**src/rtl/param_mux_scanner.sv**
```systemverilog
// Registered N-channel data mux with manual select and auto-scan stepping.
// Optional feature: define SCAN_MASK_EN to add the ch_mask port and skip disabled channels in scan.
module param_mux_scanner #(
  parameter int CH_N    = 4,
  parameter int DW      = 1,
  parameter int SEL_W   = $clog2(CH_N),
  parameter int DWELL_W = 8
) (
  input  logic                 clk,
  input  logic                 rst,
  input  logic [CH_N*DW-1:0]   din,
  input  logic [SEL_W-1:0]     sel,
  input  logic                 mode,
  input  logic [DWELL_W-1:0]   dwell,
  input  logic                 hold,
`ifdef SCAN_MASK_EN
  input  logic [CH_N-1:0]      ch_mask,
`endif
  output logic [DW-1:0]        dout,
  output logic [SEL_W-1:0]     ch_out,
  output logic                 ch_chg,
  output logic                 wrap
);

  localparam int CH_PAD = 1 << SEL_W;

  typedef enum logic {MANUAL = 1'b0, SCAN = 1'b1} state_t;

  state_t             state;
  logic [SEL_W-1:0]   ch_cur;
  logic [DWELL_W-1:0] cnt;
  logic [DW-1:0]      dout_p1;
  logic               ch_chg_p1;
  logic               wrap_p1;

  logic [DW-1:0]      ch_data_p0 [CH_PAD];
  logic [CH_N-1:0]    scan_mask;
  logic               sel_ok;
  logic               adv_ok;
  logic [SEL_W-1:0]   adv_ch;
  logic [SEL_W-1:0]   cand;

`ifdef SCAN_MASK_EN
  assign scan_mask = ch_mask;
`else
  assign scan_mask = '1;
`endif

  // Unpack channels; padding entries cover index codes above CH_N-1.
  always_comb begin
    for (int i = 0; i < CH_PAD; i++) ch_data_p0[i] = '0;
    for (int i = 0; i < CH_N; i++)   ch_data_p0[i] = din[i*DW +: DW];
  end

  assign sel_ok = (32'(sel) < 32'(CH_N));

  // Nearest enabled channel after ch_cur, searching cyclically; lands on
  // ch_cur itself only when it is the sole enabled channel.
  always_comb begin
    adv_ok = 1'b0;
    adv_ch = ch_cur;
    cand   = ch_cur;
    for (int k = CH_N; k >= 1; k--) begin
      cand = SEL_W'((32'(ch_cur) + 32'(k)) % 32'(CH_N));
      if (scan_mask[cand]) begin
        adv_ok = 1'b1;
        adv_ch = cand;
      end
    end
  end

  always_ff @(posedge clk or posedge rst) begin
    if (rst) begin
      state     <= MANUAL;
      ch_cur    <= '0;
      cnt       <= '0;
      dout_p1   <= '0;
      ch_chg_p1 <= 1'b0;
      wrap_p1   <= 1'b0;
    end else if (hold) begin
      ch_chg_p1 <= 1'b0;
      wrap_p1   <= 1'b0;
    end else begin
      // Stage p0 -> p1: data sampled with the channel in force before this edge.
      dout_p1   <= ch_data_p0[ch_cur];
      state     <= mode ? SCAN : MANUAL;
      ch_chg_p1 <= 1'b0;
      wrap_p1   <= 1'b0;
      if (!mode) begin
        cnt <= '0;
        if (sel_ok && (sel != ch_cur)) begin
          ch_cur    <= sel;
          ch_chg_p1 <= 1'b1;
        end
      end else if (state == MANUAL) begin
        cnt <= '0;
      end else if (cnt == dwell) begin
        cnt <= '0;
        if (adv_ok) begin
          ch_cur    <= adv_ch;
          ch_chg_p1 <= (adv_ch != ch_cur);
          wrap_p1   <= (adv_ch <= ch_cur);
        end
      end else begin
        cnt <= cnt + 1'b1;
      end
    end
  end

  assign dout   = dout_p1;
  assign ch_out = ch_cur;
  assign ch_chg = ch_chg_p1;
  assign wrap   = wrap_p1;

endmodule

```
**config.mk**
```make
export PLATFORM = asap7
export DESIGN_NAME = param_mux_scanner
export DESIGN_NICKNAME = d
export VERILOG_FILES = /design/src/rtl/param_mux_scanner.sv
export SDC_FILE = /design/constraint.sdc
export NUM_CORES = 1
export LEC_CHECK = 0
export BUFFER_PORTS_ARGS = -buffer_cell BUFx2_ASAP7_75t_R
export CORE_UTILIZATION = 50
export CORNER = BC
export CTS_BUF_LIST = BUFx4_ASAP7_75t_R BUFx8_ASAP7_75t_R
export DETAILED_ROUTE_END_ITERATION = 10
export PLACE_DENSITY = 0.74
export SETUP_SLACK_MARGIN = 5.0
export SLEW_MARGIN = 20
export SYNTH_ARGS = -nofsm -noshare
export SYNTH_HDL_FRONTEND = slang
export SYNTH_SLANG_ARGS = --single-unit
```
**constraint.sdc**
```tcl
# times in ps, capacitances in fF
create_clock -name clk -period 190 [get_ports clk]
set_input_delay 9.5 -clock clk [delete_from_list [all_inputs] [get_ports clk]]
set_output_delay 9.5 -clock clk [all_outputs]
set_load 1 [all_outputs]
```
==> summary.md, run 1 <==
| Metric | Value |
|---|---|
| Status | finished, final reports clean |
| Max FO, Critical Path | 8 |
| Die W | about 7.5 um |
| Gr ovfl total | 0 |
| Overall power | between 300 and 400 uW |
| Setup Slack @ Placement | 11.5 ps |
| Die area | roughly 56 um^2 |
| Cell taking the most area after synthesis | DFFASRHQNx1 |
| R2r setup slk | about 9.7 ps |
| Largest net degree at the start of global routing | 15 |
| Clk pin slew, worst setup/hold paths | 13 ps |
| Max Freq | between 5000 and 6000 MHz |
| YS warnings | 1 |
| Total Nets Final | between 150 and 200 |
| Number of vias per cell | around 5.7 |
| Seq cells post-synth | 14 |
| Leak | roughly 11 nW |
| Pre-antenna DRT Iters | 2 |
| Final ANT Viol Nets | 0 |
| Async SR Flop Fraction | 1.00 |
| Max Cap Viol | 0 |
| Combinational Power Share | 0.413 |
| Area Overhead vs Synth | 27.2% |
| Global-route wire length before repair | 442 um |
| Die Y-Extent | about 7.5 um |
| Worst min path class | input pin to asynchronous set/reset pin |
| Layout filler cell count | 162 |
| Commonest cells post-synth | 14 x DFFASRHQNx1, 14 x XOR2x2, 11 x INVx1 |
| Clk buf depth | 2 |
| RSZ-0062 raised after global routing | false |
| Net Switching | 114 uW |
| Cell area after synthesis | 15.1 um^2 |
| Clock Skew | between 1 and 1.5 ps |
| # rows | 20 |
| Sw frac | 0.314 |
| Avg Inst Size Synth | 0.149 um^2 |
| M3 wire length | roughly 130 um |
| Max VDD drop | ~8.5 mV |
| Setup WS post-layout | about 9.7 ps |
| Dpl hpwl | between 200 and 250 um |
| Via count | 1059 |
| Clock latency on the worst-skew pair | roughly 37 ps |
| Post-cts sizing count | 0 |
| Placer congestion estimate | ~0.47 |
| DR iter-0 viols | 15 |
| Worst path cell trace | XNOR2x2 -> OR4x1 -> OA211x2 -> OA211x2 |
| Register share of total power | 0.315 |
| Post-CTS Setup Repair Bufs | 0 |
| CTS sink cnt | 14 |
| IO Port Bufs | 22 |
| Sequential-to-total area share from yosys stat | 0.350 |
| Least-Margin Pin Slew | just under 90 ps |
| # hold bufs at CTS | 4 |
| Number of global-route vias before repair | between 1000 and 1500 |
| CP arrival | roughly 210 ps |
| Setup TNS Final | 0 ps |
| Predominant post-synthesis flop cell | DFFASRHQNx1 |
| Worst path max stage delay | 55 ps |
| CP Capture Type | flop |
| Final worst path period need | 180 ps |
| Drt total wl | ~270 um |
| Final critical-path share of the clock period | 0.949 |
| Wire length per cell | 1.44 um |
| Synth top area cells | DFFASRHQNx1 35%, XOR2x2 15%, XNOR2x2 8.5%, OA21x2 4.7%, OA211x2 3.8% |
| Boundary Pins | 23 |
| CTS tree | built |
| Internal power | between 200 and 250 uW |
| Clock power share | 0.271 |
| Critical Path RT | approximately 220 ps |
| Total CTS buffers | 3 |
| Worst path slowest cell | DFFASRHQNx1 |
| Initial Util | 0.514 |
| Final number of hold-violating endpoints | 0 |
| Most frequent CP cell | OA211x2 |
| Share of layout cells above drive strength 1 | 0.541 |
| Setup Crit Path Kind | flop to flop |
| PwrDens | approximately 19000 mW/mm^2 |
| Crit start category | flop |
| Multi-input gate area | just under 9 um^2 |
| Core area | approximately 29 um^2 |
| Setup-failing EPs final | 0 |
| Reg area | roughly 5.3 um^2 |
| Antenna Cells | 0 |
| Rel. slew slack | 0.725 |
| M4 wire len | about 22 um |
| Residual DRC | 0 |
| Routed M2 length | slightly below 100 um |
| Root Buffer | BUFx4 |
| Library cells used by synthesis | 26 |
| Synthesized instance count | ~100 |
| Tot GR Track Use | 0.0602 |
| Final Max Slew Viols | 0 |
| H-Tree Depth | 1 |
| Post-synth top area share | 0.350 |
worst paths after layout:
check	start	to	cells after the start
setup / recovery	cnt[1]	cnt[6]	4
hold / removal	rst	cnt[0]	3
setup reg to reg	cnt[1]	cnt[6]	4
hold reg to reg	dout	dout	2
max in group asynchronous	rst	cnt[3]	3
min in group clk	sel[0]	ch_out[0]	3
final cells by class:
type,count,share of cell area
multi-input combinational,70,0.452
clock buffer,4,0.0250
sequential,14,0.275
tap,40,0.0605
timing repair buffer,33,0.130
tie,14,0.0318
inverter,11,0.0250
through the flow:
step	instances	util	hold slack [ps]	instance area, um^2
detailed placement	178	0.628	31.2	18.5
floorplan	115	-	13.5	15.7
global route	186	0.654	1.99	19.3
finish	186	0.654	1.81	19.3
global placement	178	0.628	30.2	18.5
CTS	186	0.654	1.79	19.3
routing by layer:
metal	track usage	share of wire	up-vias
M1	-	-	416
M2	0.119	0.36	567
M3	0.130	0.50	62
M4	0.0196	0.082	14
M5	0.0237	0.045	0
M6	0	0	0
M7	0	0	-
state kept, by name, summed over array words and instances, names as in the netlist:
| signal | count |
|---|---|
| state | 1 |
| ch_chg | 1 |
| ch_out | 2 |
| cnt | 8 |
| wrap | 1 |
| dout | 1 |
cell families (layout without fill, tap and decap cells):
kind of cell           Yosys count  count (layout)  share of synthesized area
AO/OA/AOI/OAI                   24              24                      0.189
buffers and inverters           17              48                     0.0712
XOR/XNOR                        23              23                      0.244
flip-flops                      14              14                      0.350
other                            1              14                    0.00289
AND/OR/NAND/NOR                 23              23                      0.142
power by group through the flow:
stage          clock network [mW]  logic [mW]  registers [mW]
2_1_floorplan                   0       0.126           0.110
3_3_place_gp                    0       0.146           0.116
3_5_place_dp                    0       0.148           0.116
4_1_cts                    0.0987       0.150           0.114
5_1_grt                     0.102       0.156           0.115
6_report                   0.0981       0.149           0.114
worst max-delay path: cells and delay by family (launching register included):
| family | cells | cell delay, ps |
|---|---|---|
| AOI/OAI and AO/OA | 2 | 59 |
| xor gates and xnor gates | 1 | 30 |
| DFF | 1 | 55 |
| and+or+nand+nor | 1 | 31 |
cell usage in the layout, fill, tap and decap left out, types with 2 or more instances in the layout:
cell type	count
AND2x2	4
AND3x1	3
AND4x1	3
AO21x1	6
BUFx2	26
BUFx3	7
BUFx4	3
DFFASRHQNx1	14
INVx1	11
NAND2x1	4
OA211x2	5
OA21x2	7
OAI21x1	2
OR3x1	2
OR4x1	3
OR5x1	2
TIEHIx1	14
XNOR2x2	8
XOR2x2	14
Note: power is estimated with default switching activity, not from simulation.
==> run 2, diff against run 1 <==
--- a/config.mk
+++ b/config.mk
@@ -6,11 +6,13 @@
 export NUM_CORES = 1
 export LEC_CHECK = 0
 export BUFFER_PORTS_ARGS = -buffer_cell BUFx2_ASAP7_75t_R
-export CORE_UTILIZATION = 50
+export CELL_PAD_IN_SITES_DETAIL_PLACEMENT = 0
+export CELL_PAD_IN_SITES_GLOBAL_PLACEMENT = 1
+export CORE_UTILIZATION = 46
 export CORNER = BC
 export CTS_BUF_LIST = BUFx4_ASAP7_75t_R BUFx8_ASAP7_75t_R
 export DETAILED_ROUTE_END_ITERATION = 10
-export PLACE_DENSITY = 0.74
+export PLACE_DENSITY_LB_ADDON = 0.1
 export SETUP_SLACK_MARGIN = 5.0
 export SLEW_MARGIN = 20
 export SYNTH_ARGS = -nofsm -noshare
==> run 2 against run 1 <==
  * Critical path depth is the same
  * Global-route usage grew 0.24 points
  * Wire length grew 2.6%
  * Clock-buffer cell count is the same
  * Sequential share of layout area shrank 0.17 points
  * Combinational power grew 3%
  * Critical path type unchanged
  * Largest power group unchanged
==> summary.md, run 2 (synthesis gave the netlist of run 1 again) <==
| Metric | Value |
|---|---|
| Initial Util | 0.495 |
| Clock power share | 0.272 |
| Die Y-Extent | ~7.7 um |
| Clock Skew | roughly 1.5 ps |
| Worst min path class | input pin to flop |
| Max VDD drop | 10.0 mV |
| IO Port Bufs | 22 |
| Setup-failing EPs final | 0 |
| Share of layout cells above drive strength 1 | 0.544 |
| DR iter-0 viols | 15 |
| Layout filler cell count | about 170 |
| Max FO, Critical Path | 8 |
| M3 wire length | 132 um |
| Setup WS post-layout | between 9 and 10 ps |
| Root Buffer | BUFx4 |
| Number of global-route vias before repair | a little over 1000 |
| Pre-antenna DRT Iters | 2 |
| Clock latency on the worst-skew pair | approximately 37 ps |
| Net Switching | 116 uW |
| Die W | around 7.7 um |
| # rows | 20 |
| Routed M2 length | 110 um |
| Dpl hpwl | ~230 um |
| Total Nets Final | ~170 |
| Internal power | 251 uW |
| CP arrival | 213 ps |
| Core area | between 30 and 40 um^2 |
| Setup TNS Final | 0 ps |
| Least-Margin Pin Slew | between 80 and 90 ps |
| Crit start category | flop |
| Gr ovfl total | 0 |
| Number of vias per cell | 5.57 |
| Leak | about 11 nW |
| Max Cap Viol | 0 |
| DP Area | 18.7 um^2 |
| Clk pin slew, worst setup/hold paths | 14 ps |
| Finished Cell Area | around 19 um^2 |
| Die area | about 60 um^2 |
| Rel. slew slack | 0.729 |
| Global-route wire length before repair | 456 um |
| RSZ-0062 raised after global routing | false |
| Post-cts sizing count | 0 |
| Final Max Slew Viols | 0 |
| Commonest non-fill, non-tap cell in the layout | BUFx2 |
| Sw frac | 0.316 |
| Reg2Reg Depth | 4 |
| Combinational Power Share | 0.420 |
| Area Overhead vs Synth | 28.0% |
| Hold path cells | 3 |
| Final worst path period need | 180 ps |
| Largest net degree at the start of global routing | 17 |
| CTS tree | built |
| CTS sink cnt | 14 |
| Final critical-path share of the clock period | 0.950 |
| CP Capture Type | flop |
| Wire length per cell | between 1 and 1.5 um |
| Antenna Cells | 0 |
| Biggest register | cnt |
| H-Tree Depth | 1 |
| Final ANT Viol Nets | 0 |
| Number of flip-flops in the largest register | 8 |
| PwrDens | 18900 mW/mm^2 |
| Most frequent cells in the layout | 24 x BUFx2, 14 x XOR2x2, 14 x DFFASRHQNx1, 14 x TIEHIx1, 11 x INVx1 |
| Setup Slack @ Placement | between 10 and 15 ps |
| Final number of hold-violating endpoints | 0 |
| Clk buf depth | 2 |
| Boundary Pins | 23 |
| Residual DRC | 0 |
| Via count | roughly 1000 |
| Top layer in use | M5 |
| M4 wire len | 20 um |
| Max Freq | between 5000 and 6000 MHz |
| Setup Crit Path Kind | flop to flop |
| Register share of total power | 0.308 |
| Status | finished, final reports clean |
| Total CTS buffers | 3 |
| Tot GR Track Use | 0.0626 |
| Placer congestion estimate | between 0.4 and 0.5 |
| Critical Path RT | between 200 and 250 ps |
| Drt total wl | approximately 270 um |
[run 2: final timing paths]
path                            startpoint   endpoint  slack, ps
min in group asynchronous              rst     ch_chg          2
worst max register to register      cnt[1]     cnt[3]         10
max in group asynchronous              rst     cnt[3]        173
worst min register to register        dout       dout         47
worst min-delay path                sel[0]  ch_out[0]          2
worst max-delay path                cnt[1]     cnt[3]         10
[run 2: area by class of cell]
class,instances,area [um^2],share of cell area
multi-input combinational,70,8.72,0.450
sequential,14,5.31,0.274
timing repair buffer,34,2.62,0.135
tap,40,1.17,0.0602
tie,14,0.612,0.0316
clock buffer,4,0.481,0.0248
inverter,11,0.481,0.0248
[run 2: power by group through the flow]
stage / Clock, mW / Sequential, mW / Combinational (mW)
after global routing: 0.106 / 0.114 / 0.160
after detailed placement: 0 / 0.116 / 0.150
after CTS: 0.101 / 0.114 / 0.151
after floorplan: 0 / 0.110 / 0.126
final: 0.0997 / 0.113 / 0.154
after global placement: 0 / 0.116 / 0.149
[run 2: per-layer routing]
layer  vias up  GRT usage
M1         419          -
M2         564      0.135
M3          45      0.121
M4          13     0.0238
M5           0     0.0286
M6           0          0
M7           -          0
[run 2: what timing repair did]
| action | 4_1_cts | 5_1_grt |
|---|---|---|
| hold buffers | 2 | 0 |
| setup buffers | 0 | 1 |
| setup endpoints to repair | 0 | 1 |
| hold endpoints to repair | 15 | 0 |
[run 2: stage by stage]
step                      hold WS (ps)  total power [mW]  instances   util
after global placement            31.3             0.264        180  0.610
after floorplan                   13.5             0.236        115      -
final                             1.58             0.367        187  0.633
after CTS                         1.46             0.366        186  0.630
after detailed placement          31.1             0.266        180  0.610
after global routing              1.46             0.380        187  0.633
[run 2: critical path: stages (launching register included)]
cell and delay, ps:
DFFASRHQNx1 52, XNOR2x2 30, OR4x1 33, OA211x2 33, OA211x2 27
